--- config.mk ---
export PLATFORM = ihp-sg13g2
export DESIGN_NAME = traffic_light_fsm
export DESIGN_NICKNAME = d
export VERILOG_FILES = /design/src/rtl/traffic_light_fsm_pkg.sv /design/src/rtl/traffic_light_fsm_interval.sv /design/src/rtl/traffic_light_fsm.sv
export SDC_FILE = /design/constraint.sdc
export NUM_CORES = 1
export LEC_CHECK = 0
export ABC_AREA = 1
export BUFFER_PORTS_ARGS = -buffer_cell sg13g2_buf_2
export CORE_UTILIZATION = 49
export CTS_CLUSTER_SIZE = 5
export DETAILED_ROUTE_END_ITERATION = 16
export PLACE_DENSITY = 0.72
export SETUP_SLACK_MARGIN = 0.1
export SYNTH_ARGS = -nofsm -noshare
export SYNTH_HDL_FRONTEND = slang
export SYNTH_SLANG_ARGS = --single-unit
--- constraint.sdc ---
create_clock -name clk -period 1 [get_ports clk]
set_input_delay 0 -clock clk [delete_from_list [all_inputs] [get_ports clk]]
set_output_delay 0 -clock clk [all_outputs]
set_load 0.01 [all_outputs]
--- src/rtl/traffic_light_fsm_pkg.sv ---
// Shared definitions for the intersection sequencer and the interval-parameter store:
// store addresses, one-hot light encodings, the FSM state type and its output decode.
package traffic_light_fsm_pkg;

    localparam int LOAD_LAT_DEF = 2;

    localparam logic [1:0] BASE_ADD = 2'b00;
    localparam logic [1:0] EXTD_ADD = 2'b01;
    localparam logic [1:0] YELL_ADD = 2'b10;

    localparam logic [2:0] RED = 3'b100;
    localparam logic [2:0] YEL = 3'b010;
    localparam logic [2:0] GRN = 3'b001;

    typedef enum logic [2:0] {
        MAIN_GRN = 3'd0,
        MAIN_EXT = 3'd1,
        MAIN_YEL = 3'd2,
        SIDE_GRN = 3'd3,
        SIDE_YEL = 3'd4,
        WALK     = 3'd5
    } state_t;

    typedef struct packed {
        logic [1:0] addr;
        logic [2:0] main;
        logic [2:0] side;
        logic       walk;
    } light_out_t;

    function automatic light_out_t state_outputs(input state_t s);
        light_out_t o;
        o = '{addr: BASE_ADD, main: GRN, side: RED, walk: 1'b0};
        case (s)
            MAIN_GRN: o = '{addr: BASE_ADD, main: GRN, side: RED, walk: 1'b0};
            MAIN_EXT: o = '{addr: EXTD_ADD, main: GRN, side: RED, walk: 1'b0};
            MAIN_YEL: o = '{addr: YELL_ADD, main: YEL, side: RED, walk: 1'b0};
            SIDE_GRN: o = '{addr: BASE_ADD, main: RED, side: GRN, walk: 1'b0};
            SIDE_YEL: o = '{addr: YELL_ADD, main: RED, side: YEL, walk: 1'b0};
            WALK:     o = '{addr: EXTD_ADD, main: RED, side: RED, walk: 1'b1};
            default:  o = '{addr: BASE_ADD, main: GRN, side: RED, walk: 1'b0};
        endcase
        return o;
    endfunction

    // An unprogrammed (0) or defaulted (15) store entry still yields a one-tick dwell.
    function automatic logic [3:0] sanitize_interval(input logic [3:0] v);
        return (v == 4'd0 || v == 4'd15) ? 4'd1 : v;
    endfunction

endpackage

--- src/rtl/traffic_light_fsm_interval.sv ---
// Interval timer: waits out the store read latency after each start, loads the
// sanitized interval, then counts 1 Hz ticks down to a single-cycle expire pulse.
module interval_timer
    import traffic_light_fsm_pkg::*;
#(
    parameter int LOAD_LAT = LOAD_LAT_DEF
) (
    input  logic       clk,
    input  logic       sys_reset_n,
    input  logic       start,
    input  logic       tick,
    input  logic [3:0] value,
    output logic       expire,
    output logic [3:0] cnt
);

    localparam int WW = (LOAD_LAT < 1) ? 1 : $clog2(LOAD_LAT + 1);

    logic [WW-1:0] r_wait;
    logic          r_loading;
    logic [3:0]    r_cnt;

    // NOTE: start outranks everything, so an expiry or a reprogram always restarts the wait.
    always_ff @(posedge clk or negedge sys_reset_n) begin
        if (!sys_reset_n) begin
            r_wait    <= WW'(LOAD_LAT);
            r_loading <= 1'b1;
            r_cnt     <= 4'd0;
        end else if (start) begin
            r_wait    <= WW'(LOAD_LAT);
            r_loading <= 1'b1;
            r_cnt     <= 4'd0;
        end else if (r_loading) begin
            if (r_wait != '0) begin
                r_wait <= r_wait - WW'(1);
            end else begin
                r_loading <= 1'b0;
                r_cnt     <= sanitize_interval(value);
            end
        end else if (tick && r_cnt > 4'd1) begin
            r_cnt <= r_cnt - 4'd1;
        end
    end

    assign expire = tick & ~r_loading & (r_cnt == 4'd1);
    assign cnt    = r_cnt;

endmodule

--- src/rtl/traffic_light_fsm.sv ---
// Intersection light sequencer: six-state FSM with sensor/walk latches and registered
// lights; freezes at MAIN_GRN while the interval store is being reprogrammed.
module traffic_light_fsm
    import traffic_light_fsm_pkg::*;
#(
    parameter int LOAD_LAT = LOAD_LAT_DEF
) (
    input  logic       clk,
    input  logic       sys_reset_n,
    input  logic       one_hz_en,
    input  logic       sensor,
    input  logic       walk_req,
    input  logic       prg_sync_in,
    input  logic [3:0] interval_value,
    output logic [1:0] interval_address,
    output logic [2:0] main_light,
    output logic [2:0] side_light,
    output logic       walk_light,
    output logic [3:0] timer_cnt
);

    state_t     r_state, w_next;
    light_out_t r_out;
    logic       r_sensor_latch, r_walk_latch;
    logic       w_expire, w_start, w_enter;

    interval_timer #(.LOAD_LAT(LOAD_LAT)) u_timer (
        .clk         (clk),
        .sys_reset_n (sys_reset_n),
        .start       (w_start),
        .tick        (one_hz_en),
        .value       (interval_value),
        .expire      (w_expire),
        .cnt         (timer_cnt)
    );

    // NOTE: w_next gets its default first so no path through this block infers a latch.
    always_comb begin
        w_next = r_state;
        if (prg_sync_in) begin
            w_next = MAIN_GRN;
        end else if (w_expire) begin
            case (r_state)
                MAIN_GRN: w_next = r_sensor_latch ? MAIN_EXT : MAIN_YEL;
                MAIN_EXT: w_next = MAIN_YEL;
                MAIN_YEL: w_next = SIDE_GRN;
                SIDE_GRN: w_next = SIDE_YEL;
                SIDE_YEL: w_next = r_walk_latch ? WALK : MAIN_GRN;
                WALK:     w_next = MAIN_GRN;
                default:  w_next = MAIN_GRN;
            endcase
        end
    end

    // Every expiry leaves its state, so an expiry outside reprogramming is a state entry.
    assign w_enter = w_expire & ~prg_sync_in;
    assign w_start = prg_sync_in | w_expire;

    always_ff @(posedge clk or negedge sys_reset_n) begin
        if (!sys_reset_n) begin
            r_state <= MAIN_GRN;
            r_out   <= state_outputs(MAIN_GRN);
        end else begin
            r_state <= w_next;
            r_out   <= state_outputs(w_next);
        end
    end

    always_ff @(posedge clk or negedge sys_reset_n) begin
        if (!sys_reset_n) begin
            r_sensor_latch <= 1'b0;
            r_walk_latch   <= 1'b0;
        end else if (!prg_sync_in) begin
            r_sensor_latch <= (r_sensor_latch | (sensor & (r_state == MAIN_GRN || r_state == MAIN_EXT)))
                              & ~(w_enter & (w_next == SIDE_GRN));
            r_walk_latch   <= (r_walk_latch | (walk_req & (r_state != WALK)))
                              & ~(w_enter & (w_next == WALK));
        end
    end

    assign interval_address = r_out.addr;
    assign main_light       = r_out.main;
    assign side_light       = r_out.side;
    assign walk_light       = r_out.walk;

endmodule

# Word level (Yosys, flattened, before mapping)
# Cells that the tools add are included.
# op_classes
addsub	2
n_lt_le_gt_ge	1
n_eq_ne	13
mux	17
bitwise_logic	16
reduce_logical	11
# ops
operator	n
one-hot mux 9 bit (5 select lines)	1
2-to-1 mux 4 bit	5
one-hot mux 3 bit (5 select lines)	1
equality test 3 x 2 -> 1 bit, second input constant	4
AND 1 bit	9
equality test 3 bit, second input constant	3
2-to-1 mux 3 bit	3
2-to-1 mux 2 bit	4
equality test 3 x 1 -> 1 bit, second input constant	2
nonzero test 2 bit	3
equality test 4 x 1 -> 1 bit, second input constant	1
equality test 4 bit, second input constant	1
greater-than comparator 4 x 1 -> 1 bit, second input constant	1
zero test 4 bit	1
NOT 1 bit	4
AND reduction 2 bit	2
subtractor 4 x 1 -> 4 bit, second input constant	1
zero test 3 bit	1
2-to-1 mux 1 bit	3
!= test 3 x 2 -> 1 bit, second input constant	1
!= test 3 bit, second input constant	1
bitwise OR 1 bit	3
nonzero test 3 bit	1
logical OR 1 bit	2
other kinds (2)	2
# totals
reg_bits	21
input_bits	10
out_inout_bits	13

# Longest topological paths before layout
# Gate-level depths: netlist of run 1.
# logic_depth
ltp_word	9
ltp_mapped	9
depth_no_buf	9

# Modules after synthesis
# Synthesis of run 1 repeated with hierarchy kept, for this count alone.
# hier_totals
cells_unflattened	151
hier_area_um2	2081.1
# modules_own_cells
mod	n_inst	cells_per_inst	area_each_um2	seq_area_each_um2
traffic_light_fsm	1	78	1210.2	685.8
interval_timer	1	73	870.9	342.9

# Worst setup path before layout of run 1
# Ideal clock, no wire load.
# synth_timing
path_kind	register -> register
start	register u_timer.r_cnt[0] (netlist: u_timer.cnt[0])
end	register u_timer.r_cnt[1] (netlist: u_timer.cnt[1])
arrival_time_ns	0.881
setup_slack_ns	-0.004
stages_incl_launch_ff	8
path_buffers	0
path_cell_list	dfrbpq_1 -> nand2_2 -> nor2b_2 -> nand2_2 -> nand2_2 -> inv_2 -> o21ai_1 -> mux2_1
# synth_between
elab_chain_cells	5
elab_cells_between_ends	12
# synth_rtl
element	line	source
start: declaration	traffic_light_fsm_interval.sv:21	logic [3:0] r_cnt;
start signal: assignment	traffic_light_fsm_interval.sv:38	r_cnt <= sanitize_interval(value);
start signal: assignment	traffic_light_fsm_interval.sv:41	r_cnt <= r_cnt - 4'd1;
branches (longest 5 deep; another with subtractor 4 x 1 -> 4 bit)	-	
# Several ways; the timed one is not identified. The select of a mux whose other input is x is not followed.
# A chain may end at the register's enable or synchronous reset.

# Worst setup path after layout of run 1
# layout_timing
start	register u_timer.r_loading
end	register r_out (netlist bit side_light[2])
# layout_between
elab_chain_cells	7
elab_cells_between_ends	11
# layout_rtl
element	line	source
start: declaration	traffic_light_fsm_interval.sv:20	logic r_loading;
start signal: assignment	traffic_light_fsm_interval.sv:27	r_loading <= 1'b1;
start signal: assignment	traffic_light_fsm_interval.sv:31	r_loading <= 1'b1;
start signal: assignment	traffic_light_fsm_interval.sv:37	r_loading <= 1'b0;
NOT 1 bit (*)	traffic_light_fsm_interval.sv:45	assign expire = tick & ~r_loading & (r_cnt == 4'd1);
AND 1 bit (*) (2 in a row)	traffic_light_fsm_interval.sv:45	
2-to-1 mux 3 bit (*)	traffic_light_fsm.sv:42	end else if (w_expire) begin
2-to-1 mux 3 bit (*)	traffic_light_fsm.sv:40	if (prg_sync_in) begin
net w_next[1]	traffic_light_fsm.sv:22	state_t r_state, w_next;
equality test 3 bit (tied with other cells)	traffic_light_fsm_pkg.sv:34	case (s)
one-hot mux 9 bit (5 select lines) (*)	traffic_light_fsm_pkg.sv:34	
end signal: assignment	traffic_light_fsm.sv:62	r_out <= state_outputs(MAIN_GRN);
end signal: assignment	traffic_light_fsm.sv:65	r_out <= state_outputs(w_next);
end: declaration	traffic_light_fsm.sv:23	light_out_t r_out;
# Mark *: on every way through the listed nets, which the timed path passes. The rest lies on a longest branch.

==> summary by stage, run 1 <==
GRT
The global router's overall resource usage is 5.79%. The final global-route overflow total is 0. The initial antenna violation count is 0. The global-route wire length before repair is 5.99 mm. The via count of the first global-routing pass is ~1000. Entering global routing, the biggest net connects 9 pins.

Finish
For this run, the share of the core covered by cells in the final layout is 68.2%. The filler-free cell count of the finished design is 191. The sequential standard cell area is 1040 um^2. The share of final-layout standard cells stronger than drive strength 1 is 41.9%. The net count of the finished layout is 200. The count of fill cells added during filler insertion is 209. Summing all non-filler instances in the final layout gives an area of 2590 um^2.

The count of antenna diodes in the layout is 0. The synthesis-to-layout area growth is 32.8%. The area taken by multi-input logic gates is a little over 900 um^2.

Critical path
Counting stages on the worst path, the most repeated cell is sg13g2_nand2_2. The most critical setup path has its startpoint at u_timer.r_loading. The worst path arrival time is 1.11 ns. For the worst setup path, the data required time is 1.07 ns. The slowest stage of the critical path is the sg13g2_dfrbpq_2 cell.

Along the worst path, the maximum fanout reaches 5. Traced cell by cell, the critical path runs through nand3_1 > nor3_2 > nand2_2 > nand2_2 > nand2_2 > nor2_2 > inv_2 > nand2_1. The launching point of the worst reg2reg path is u_timer.r_loading. The worst setup path is launched from a flip-flop. STA classifies the critical path endpoint as a flip-flop. The type of the worst setup path is reg -> reg.

For this run, the slowest stage of the critical path takes ~0.21 ns.

CTS
TritonCTS built the clock tree. The cell sitting at the root of the clock tree is a sg13g2_buf_2. The clock tree synthesis step divided the H-tree into 2 levels.

The clock-pin transition on the worst setup and hold timing paths is around 0.070 ns. The maximum clock path buffer count is 2. The latest clock arrival within the worst-skew pair is ~0.20 ns. The total CTS buffers is 5. Clock tree synthesis found a total of 21 sinks.

Synthesis
In this run, synthesis produced a sequential element count of 21. The commonest cells after synthesis are sg13g2_dfrbpq_1, sg13g2_nor2_1, sg13g2_inv_1, sg13g2_nand2_1, sg13g2_nand3_1. Summing every instance area after synthesis gives about 2000 um^2.

The multiplexer share of the synthesized area is less than 1%. The most frequently used flop master after synthesis is sg13g2_dfrbpq_1. The distinct cell type count after synthesis is 20. For this run, the number of Yosys warnings is 1. Summing the areas of all and, or, nand and nor instances in the mapped netlist gives 31.4% of the synthesized area. The synthesized-area fraction occupied by ao, oa, aoi and oai cells is 9.75%. The synthesized design devotes to its leading area cell type 52.6% of total area.

The post-synthesis area per instance is 15.0 um^2. The parity-gate share of the synthesized area counting xor and xnor cells is 0%. Yosys attributes the largest share of cell area to sg13g2_dfrbpq_1, sg13g2_nor2_1, sg13g2_nand3_1. Counting every instance in the synthesized netlist gives 130. The most instantiated library cell after synthesis is sg13g2_dfrbpq_1. After synthesis, the largest family of logic cells by area is simple AND/OR/NAND/NOR gates. Sequential elements use 52.6% of the synthesized area. sg13g2_dfrbpq_1 takes more of the synthesized area than any other cell. The number of nets produced by synthesis is 140.

Min path
The min-delay analysis places its worst path in the category in -> async.

STA
The final cycle utilization of the critical path is 104%. Setup repair after global routing could not meet its margin everywhere. The headroom to the max-slew limit is 90.8%. The largest clock skew in the final design is around 0.012 ns.

At the pin with the least slew margin, the transition time is 0.230 ns. The number of setup violations in the final report is 6. The number of failing hold endpoints at the final stage is 0. The total count of max-transition violations in the final report is 0.

The number of max-fanout violations in the final report came to 0. After layout, the worst setup slack is -0.0404 ns. Across all hold checks on the routed design, the worst slack comes to roughly 0.040 ns.

The timing-limited maximum frequency is 961 MHz. The smallest clock period supported by the final layout is computed as roughly 1.0 ns.

Floorplanning
The total number of placement rows is 16. The effective utilization at floorplan is roughly 51%. The full die area is 9630 um^2. The floorplan step set the die height to between 90 and 100 um. The number of tap cells added at floorplan is 0. The region available for standard cell placement spans 3800 um^2. The number of placed I/O pins is 23. The horizontal die dimension is 98.2 um.

Detailed routing
The violation count after the first detailed-routing iteration is 85. Using the TritonRoute via totals, the vias-per-cell ratio works out to 5.31. Once detail routing completed, the nets flagged for antenna violations numbered 0. The final layout contains routed wiring with a total length of around 3.9 mm.

The detailed-routing iteration count for the pre-antenna-repair pass is 4. The detailed router placed 1015 vias in this run. After detailed routing, the average wire length per cell comes to around 20 um. The detailed-route DRC error count is 0.

Power
The total power density per cell area is around 900 nW/um^2. VDD sags by at most roughly 5.4 mV. The analysis attributes to cell leakage a power of 87.9 nW.

Placed design
In this run the tool buffered the top-level ports with 22 buffer cells. The setup slack at placement is -0.00995 ns. Once detailed placement completed, the half-perimeter wirelength came to 2.84 mm. In this run the cell area measured after placement is 2300 um^2.

The weighted congestion at the end of routability-driven global placement is approximately 0.47. The number of instances in the placed design is 170.

Status
The flow ran to the end, but the final reports show violations. The checks that failed: negative setup slack.

Run
The number of max-capacitance violations reported is 0.
[per-stage QoR]
step                setup TNS [ns]  total power [W]
floorplan                        0          0.00170
global placement           -0.0450          0.00191
detailed placement        -0.00995          0.00193
CTS                              0          0.00227
global route                 -1.13          0.00245
finish                      -0.131          0.00233
[area by class of cell]
cell class,count,area share [%]
clock buffer,5,1.75
clock inverter,3,0.629
inverter,18,4.13
multi-input combinational,91,35.2
sequential,21,40.2
timing repair buffer,53,18.0
[flip-flops by register name, indices dropped and copies added (netlist names)]
register and flops:
side_light 3, interval_address 2, r_sensor_latch 1, u_timer.r_loading 1, u_timer.r_wait 2, r_walk_latch 1, r_state 3, walk_light 1
u_timer.cnt 4, main_light 3
[cell usage in the layout, fill, tap and decap left out]
cell type	Yosys	layout
sg13g2_buf_2	0	30
sg13g2_buf_1	0	24
sg13g2_inv_1	15	16
sg13g2_nor2_2	3	13
sg13g2_nand3_1	13	13
sg13g2_dfrbpq_1	21	13
sg13g2_nand2_1	15	11
sg13g2_nand2_2	5	9
sg13g2_o21ai_1	9	9
sg13g2_nor2_1	18	8
sg13g2_dfrbpq_2	0	8
sg13g2_a21oi_1	9	6
sg13g2_nor3_2	2	5
sg13g2_inv_2	3	5
sg13g2_a21oi_2	1	4
sg13g2_nor2b_1	4	3
sg13g2_buf_4	0	3
sg13g2_nor2b_2	1	2
sg13g2_nor3_1	5	2
sg13g2_nand2b_1	2	2
sg13g2_nand4_1	1	1
sg13g2_a21o_1	1	1
sg13g2_mux2_1	1	1
sg13g2_or3_1	1	1
sg13g2_buf_8	0	1
[power by group]
group	internal (W)	switching, W
logic	0.000280	0.000380
clock network	0.000109	0.000179
registers	0.00131	0.0000662
[worst paths after layout]
kind                                      to  slack, ns  cells after the start
setup / recovery               side_light[2]      -0.04                      8
hold / removal                 main_light[0]       0.04                      1
setup reg to reg               side_light[2]      -0.04                      8
hold reg to reg            u_timer.r_wait[1]       0.33                      2
max in group asynchronous  u_timer.r_wait[1]       0.65                      2
min in group clk              r_sensor_latch       0.05                      4
[what timing repair did]
| action | CTS | global route |
|---|---|---|
| setup buffers | 7 | 6 |
| resized for setup | 18 | 14 |
| pin swaps | 16 | 7 |
| endpoints found under the setup margin | 17 | 19 |
| hold buffers | 0 | 0 |
[layer usage]
metal	wire (um)	up-vias	global-route usage (%)
Metal3	1680	17	9.32
Metal2	2100	439	14.5
Metal4	82	0	0
Metal5	0	-	0
Metal1	-	559	-
[worst max-delay path: cells and delay by family (launching register included)]
| family | cells | cell delay (ns) |
|---|---|---|
| buffers and inverters | 1 | 0.04 |
| flip-flops | 1 | 0.21 |
| AND/OR/NAND/NOR | 7 | 0.67 |
[logic make-up (layout without fill, tap and decap cells)]
| kind of cell | Yosys count | count (layout) |
|---|---|---|
| AND/OR/NAND/NOR | 70 | 70 |
| flip-flops | 21 | 21 |
| AO/OA/AOI/OAI | 20 | 20 |
| buffers and inverters | 18 | 79 |
| multiplexers | 1 | 1 |
Note: power is estimated with default switching activity, not from simulation.
==> run 2, diff against run 1 <==
CORE_MARGIN = 24   (was not set)
==> summary by stage, run 2 (synthesis gave the netlist of run 1 again) <==
Finish
The synthesis-to-layout area growth is 33.7%. The count of fill cells added during filler insertion is 203 (-2.9%). The most common cell after layout, fill and taps aside is sg13g2_buf_1.

The share of final-layout standard cells stronger than drive strength 1 came to 35.2% (-6.7 points). The number of nets in the layout is 208 (+4.0%). The number of flip-flops in the largest register is 4 (unchanged). The count of antenna diodes in the layout is 0 (unchanged). In the layout the commonest cells are sg13g2_buf_1, sg13g2_buf_2, sg13g2_inv_1, sg13g2_nand3_1, sg13g2_dfrbpq_1.

Status
The checks that failed: negative setup slack. The flow ran to the end, but the final reports show violations.

Floorplanning
The number of placed I/O pins came to 23 (unchanged). The die height is 111 um (+13%). The horizontal die dimension is 111 um (+13%).

The effective utilization at floorplan is 51.4% (unchanged). The standard cell core area is 3800 um^2 (unchanged). The total number of placement rows is 16 (unchanged). The full die area is 12400 um^2 (+28%).

The number of tap cells added at floorplan is 0 (unchanged).

Placed design
The placed wire-length estimate after detailed placement came to 3.06 mm (+7.9%). The setup slack at placement is -0.00554 ns (+0.00441 ns). The number of port buffers is 22 (unchanged). The weighted congestion at the end of routability-driven global placement is 0.488 (+3.7%).

CTS
The deepest level of the CTS H-tree is 2 (unchanged). The number of clock sinks is 21 (unchanged). The TritonCTS clock tree is built. The clock-pin transition on the worst setup and hold timing paths is 0.08 ns (about the same). The latest clock arrival within the worst-skew pair is 0.20 ns (about the same). The maximum clock path buffer count was 2 (unchanged). The clock tree root buffer cell is sg13g2_buf_2. The total CTS buffers is 5 (unchanged).

Critical path
The number of buffer and inverter stages on the critical path is 3 (+2). The worst path arrival time is 1.13 ns (+0.02 ns). Traced cell by cell, the critical path runs through nand2_2 > nor2b_2 > nand3_1 > buf_4 > a21oi_2 > nor2_2 > buf_1 > inv_2 > a21oi_1. The slack of the worst reg-to-reg path is -0.06 ns (-0.02 ns). The cell family contributing the most delay on the critical path is simple AND/OR/NAND/NOR gates.

The cell type of the slowest stage on the worst timing path is sg13g2_dfrbpq_2. The type of the worst setup path is reg -> reg. The required arrival time at the worst endpoint is 1.08 ns (about the same). The category of the worst setup path capture point is a flip-flop. The depth of the worst register-to-register path is 9 (+1). The critical path startpoint category is a flip-flop. The endpoint identified for the worst register-to-register timing path is interval_address[1]. The maximum net fanout on the critical path came to 7 (+2). The startpoint identified for the worst register-to-register timing path is u_timer.r_loading. The peak per-stage delay on the critical path is 0.22 ns (about the same).

GRT
The via count of the first global-routing pass is 1106 (+6.2%). The global router's overall resource usage is 5.06% (-0.73 points). The global-route wire length before repair came to 6.69 mm (+12%). The final global-route overflow total is 0 (unchanged). The initial antenna violation count is 0 (unchanged).

The pin count of the biggest net entering global routing was 9 (unchanged).

Detailed routing
The violation count after the first detailed-routing iteration was 54 (-36%). The routed via count is 1054 (+3.8%). The routed via count divided by cell count is 5.30 (-0.33%). The wire length per cell after detailed routing is 21.6 um (+6.7%). The wire length reported by the detailed router is 4.29 mm (+11%).

The detailed-route DRC error count is 0 (unchanged). The detailed-routing iteration count for the pre-antenna-repair pass was 4 (unchanged). The number of nets with antenna violations after routing was 0 (unchanged).

STA
The worst setup slack after layout is -0.0555 ns (-0.0151 ns). The number of setup violations in the final report was 9 (+3). The post-layout minimum cycle time is 1.06 ns (+0.0151 ns).

The total count of max-transition violations in the final report is 0 (unchanged). The timing-limited maximum frequency was 947 MHz (-1.4%). The headroom to the max-slew limit is 90.5% (-0.36 points). The final cycle utilization of the critical path is 106% (+1.5 points). The largest clock skew in the final design is 0.0140 ns (+0.00245 ns).

The actual transition at the worst max-transition pin was 0.239 ns (+0.00910 ns). The number of max-fanout violations in the final report is 0 (unchanged). The number of failing hold endpoints at the final stage is 0 (unchanged). The worst slack on hold paths is 0.0633 ns (+0.0230 ns).

Setup repair after global routing could not meet its margin everywhere.

Power
The leakage power was 86.7 nW (-1.3%). The total power density per cell area is 907 nW/um^2 (+1.1%). The total power is 0.00237 W (+1.8%). The largest voltage drop on the vdd net is 8.83 mV (+63%).

Min path
The hold-critical path endpoint is r_walk_latch. The path class of the tightest hold or removal check is in -> reg. In this run the most critical hold path is launched from walk_req. The cell depth of the worst hold path is 4.

Run
The number of max-capacitance violations reported is 0 (unchanged).
==> run 2: cell count changes in the layout (fill, tap and decap cells not counted), sizes merged <==
| cell | change |
|---|---|
| buf | +7 |
| dlygate4sd3 | +1 |
==> run 2: worst max-delay path by stage <==
stage                                 start             endpoint  cells after the start
after global routing      u_timer.r_loading         r_walk_latch                      9
after global placement       u_timer.cnt[2]       r_sensor_latch                      6
after detailed placement     u_timer.cnt[1]       r_sensor_latch                      6
after CTS                    u_timer.cnt[0]        side_light[2]                      8
final                     u_timer.r_loading  interval_address[1]                      9
after floorplan              u_timer.cnt[0]       u_timer.cnt[1]                      7
==> run 2: final cells by class <==
cell class / count / area, um^2 / area share, %
flip-flops and latches: 21 / 1040 / 39.9
repair buffers: 61 / 519 / 19.9
multi-input cells: 91 / 882 / 33.7
inverters: 18 / 107 / 4.10
clock buffers: 5 / 45.4 / 1.74
clock inverters: 3 / 16.3 / 0.625
==> run 2: worst reg2reg max path, stage by stage, from the launching register on <==
cell and delay (ns):
sg13g2_dfrbpq_2 0.22, sg13g2_nand2_2 0.06, sg13g2_nor2b_2 0.08, sg13g2_nand3_1 0.14, sg13g2_buf_4 0.13, sg13g2_a21oi_2 0.07, sg13g2_nor2_2 0.08, sg13g2_buf_1 0.09
sg13g2_inv_2 0.04, sg13g2_a21oi_1 0.04
==> run 2: repair_timing <==
item                       4_1_cts  5_1_grt
hold buffers                     1        0
setup endpoints to repair       17       18
hold endpoints to repair         1        0
setup buffers                   17        3
resized for setup               18        3
pin swaps                       18        6
==> run 2: routing by layer <==
layer,track usage (%),vias to the layer above,wire length [um]
Metal5,0,-,0
Metal4,0.193,0,192
Metal3,7.69,32,1740
Metal2,13.0,446,2350
Metal1,-,576,-
==> run 2: stage by stage <==
step	setup TNS [ns]	area [um^2]	utilization (%)	cells
after global routing	-1.40	2610	68.7	199
after CTS	0	2580	67.9	196
after global placement	0	2300	60.4	170
after detailed placement	-0.00691	2300	60.4	170
after floorplan	0	1970	-	130
final	-0.350	2610	68.7	199
==> run 2: report_power, final <==
group	switching, W	internal (W)
Sequential	0.0000659	0.00131
Clock	0.000184	0.000109
Combinational	0.000386	0.000311
Total	0.000636	0.00173
==> run 3, diff against run 2 <==
CORE_MARGIN = 25   (was 24)
CORE_UTILIZATION = 50   (was 49)
PLACE_DENSITY = 0.73   (was 0.72)
SYNTH_HIERARCHICAL = 1   (was not set)
==> summary by stage, run 3 <==
Floorplanning
The number of placed I/O pins is 23 (unchanged). The full die area came to 13100 um^2 (+6.1%). The effective utilization at floorplan is 53.9% (+2.5 points). The die height is 115 um (+3.0%). The number of tap cells added at floorplan was 0 (unchanged). The standard cell core area is 3860 um^2 (+1.5%). The horizontal die dimension is 115 um (+3.0%). The total number of placement rows is 16 (unchanged).

GRT
The layer flagged by global routing as most heavily used is Metal2. The global-route wire length before repair is 6.06 mm (-9.4%). The final global-route overflow total came to 0 (unchanged). The via count of the first global-routing pass is 1066 (-3.6%).

The global router's overall resource usage is 4.29% (-0.77 points). The initial antenna violation count was 0 (unchanged). The Metal4 usage is 0% (-0.19 points). The Metal3 routing resource usage after global routing is 7.23% (-0.46 points). The pin count of the biggest net entering global routing is 9 (unchanged). The Metal2 routing resource usage after global routing was 10.3% (-2.8 points).

Detailed routing
The routed via count is 1000 (-5.1%). The detailed-route DRC error count came to 0 (unchanged). The number of nets with antenna violations after routing is 0 (unchanged). The wire length per cell after detailed routing is 18.0 um (-17%). The routed via count divided by cell count is 4.81 (-9.2%). The violation count after the first detailed-routing iteration came to 40 (-26%).

The detailed-routing iteration count for the pre-antenna-repair pass is 4 (unchanged). The wire length reported by the detailed router was 3.74 mm (-13%).

Placed design
The setup slack at placement came to -0.0347 ns (-0.0292 ns). The placed wire-length estimate after detailed placement was 3.07 mm (+0.20%). The number of instances in the placed design is 190 (+12%).

The number of port buffers came to 22 (unchanged). The weighted congestion at the end of routability-driven global placement is 0.476 (-2.6%).

STA
The final cycle utilization of the critical path came to 102% (-3.6 points). The largest clock skew in the final design is 0.0102 ns (-0.00381 ns). The worst setup slack after layout is -0.0193 ns (+0.0362 ns). The timing-limited maximum frequency is 981 MHz (+3.5%). The number of failing hold endpoints at the final stage is 0 (unchanged). The post-layout minimum cycle time was 1.02 ns (-0.0362 ns). The actual transition at the worst max-transition pin was 0.203 ns (-0.0362 ns). The number of setup violations in the final report is 4 (-5).

The total count of max-transition violations in the final report was 0 (unchanged). The headroom to the max-slew limit is 91.9% (+1.4 points). Setup repair after global routing could not meet its margin everywhere. The number of max-fanout violations in the final report is 0 (unchanged).

Synthesis
The post-synthesis area per instance is 13.8 um^2 (-8.3%). Sorting the synthesized cells by how often they occur yields sg13g2_nand2_1, sg13g2_inv_1, sg13g2_dfrbpq_1, sg13g2_nor2_1, sg13g2_nor2_2. The biggest area consumer among synthesized cells is sg13g2_dfrbpq_1. The parity-gate share of the synthesized area counting xor and xnor cells was 0% (unchanged). The mapped cell area is 2080 um^2 (+6.5%). By area the synthesized netlist is led by sg13g2_dfrbpq_1, sg13g2_nand2_1, sg13g2_nor2_2. The synthesized-area fraction occupied by ao, oa, aoi and oai cells is 5.23% (-4.5 points).

The total number of yosys warnings is 4 (+3). The distinct cell type count after synthesis is 17 (-15%). The post-synthesis instance total is 151 (+16%).

The number of nets produced by synthesis is 161 (+15%). The most instantiated library cell after synthesis is sg13g2_nand2_1. The share of the synthesized area in the top cell type is 49.4% (-3.2 points).

The dominant combinational cell family by area after synthesis is simple AND/OR/NAND/NOR gates. The multiplexer share of the synthesized area is 0% (-0.93 points). The post-synthesis simple-gate area fraction is 37.0% (+5.6 points). The number of register bits inferred by synthesis is 21 (unchanged).

The portion of the post-synthesis area used by sequential elements came to 49.4% (-3.2 points). The most frequently used flop master after synthesis is sg13g2_dfrbpq_1.

Critical path
The worst setup path is launched from a flip-flop. The maximum net fanout on the critical path is 6 (-1). The required arrival time at the worst endpoint is 1.09 ns (about the same). The worst path arrival time is 1.11 ns (-0.02 ns). STA classifies the critical path endpoint as a flip-flop. The critical path in this run is classified as reg -> reg.

Finish
The number of nets in the layout was 217 (+4.3%). The count of antenna diodes in the layout was 0 (unchanged). The count of fill cells added during filler insertion came to 214 (+5.4%).

The filler-free cell count of the finished design is 208 (+4.5%). The library cell used most frequently in the layout, excluding fill and tap cells, is sg13g2_nand2_1. The final core utilization came to 68.9% (+0.24 points). The top cell types in the final layout, fill and taps aside, are sg13g2_nand2_1, sg13g2_buf_2, sg13g2_buf_1, sg13g2_inv_1. The share of final-layout standard cells stronger than drive strength 1 came to 41.8% (+6.7 points). The synthesis-to-layout area growth is 27.9%. The number of flip-flops in the largest register is 4 (unchanged).

CTS
The total CTS buffers is 5 (unchanged). The maximum clock path buffer count is 2 (unchanged). The deepest level of the CTS H-tree was 2 (unchanged). The clock-pin transition on the worst setup and hold timing paths is 0.07 ns (about the same).

The latest clock arrival within the worst-skew pair is 0.19 ns (about the same). TritonCTS built the clock tree. The count of hold-fix buffers inserted at cts is 0 (-1).

In this run the clock root is driven by a sg13g2_buf_2. The number of clock sinks is 21 (unchanged).

Min path
The type of the tightest min-delay check is in -> async.

Run
The number of max-capacitance violations reported was 0 (unchanged).

Power
The leakage power was 87.5 nW (+0.84%). The largest voltage drop on the vdd net is 7.95 mV (-9.9%). The total power density per cell area is 886 nW/um^2 (-2.3%).

Status
The run finished, with violations left. The checks that failed: negative setup slack.
[run 3: changes by cell type in the layout (fill, tap and decap cells not counted), sizes merged, moves of 4 or more]
| cell | before | now |
|---|---|---|
| nand2 | 20 | 50 |
| buf | 65 | 54 |
| inv | 21 | 31 |
| nor3 | 7 | 0 |
| nand3 | 13 | 8 |
| nor2 | 21 | 26 |
| o21ai | 9 | 4 |
| a21oi | 10 | 6 |
[run 3: cell families after synthesis]
group           count (synthesis)
compound gates                 11
buf+inv                        28
flops                          21
simple gates                   91
[run 3: power breakdown]
group          internal [W]  total (W)  switching, W
sequential          0.00131    0.00136     0.0000485
clock              0.000109   0.000281      0.000172
combinational      0.000320   0.000719      0.000400
[run 3: per-layer routing]
layer   wire [um]  up-vias
Metal1          -      584
Metal2       2050      413
Metal3       1670        3
Metal4         21        0
Metal5          0        -
[run 3: area by class of cell]
type / count / area (um^2) / area share (%)
clock buffers: 5 / 45.4 / 1.70
multi-input cells: 102 / 942 / 35.4
repair buffers: 49 / 432 / 16.2
flip-flops and latches: 21 / 1040 / 39.0
clock inverters: 3 / 16.3 / 0.613
inverters: 28 / 189 / 7.09
[run 3: critical path: stages, from the launching register on]
cell and delay (ns):
sg13g2_dfrbpq_2 0.20, sg13g2_nor2_2 0.06, sg13g2_nand2_2 0.06, sg13g2_nor2_2 0.08, sg13g2_inv_2 0.04, sg13g2_nor2_2 0.12
sg13g2_a21oi_2 0.09, sg13g2_nor2_2 0.09, sg13g2_nand2_2 0.09, sg13g2_nor2b_2 0.06, sg13g2_nor2b_1 0.03
[run 3: final timing paths]
kind	startpoint	cells after the start	to	slack (ns)
min in group clk	sensor	4	r_sensor_latch	0.05
worst min register to register	u_timer/r_wait[1]	1	u_timer/r_wait[0]	0.29
worst max register to register	u_timer/cnt[3]	10	r_sensor_latch	-0.02
worst max-delay path	u_timer/cnt[3]	10	r_sensor_latch	-0.02
max in group asynchronous	sys_reset_n	2	side_light[0]	0.70
worst min-delay path	sys_reset_n	1	main_light[1]	0.03
[run 3: per-stage QoR]
stage                     hold WS, ns  total power (W)  setup TNS, ns  area [um^2]
final                          0.0277          0.00236        -0.0459         2660
after floorplan                0.0970          0.00177              0         2130
after CTS                      0.0264          0.00231        -0.0240         2600
after global placement          0.216          0.00198        -0.0301         2450
after detailed placement        0.223          0.00199        -0.0860         2450
after global routing           0.0169          0.00250          -1.49         2660
[run 3: timing repair]
item | CTS | global route
resized for setup | 7 | 7
pin swaps | 9 | 7
endpoints found under the setup margin | 18 | 20
setup buffers | 8 | 2
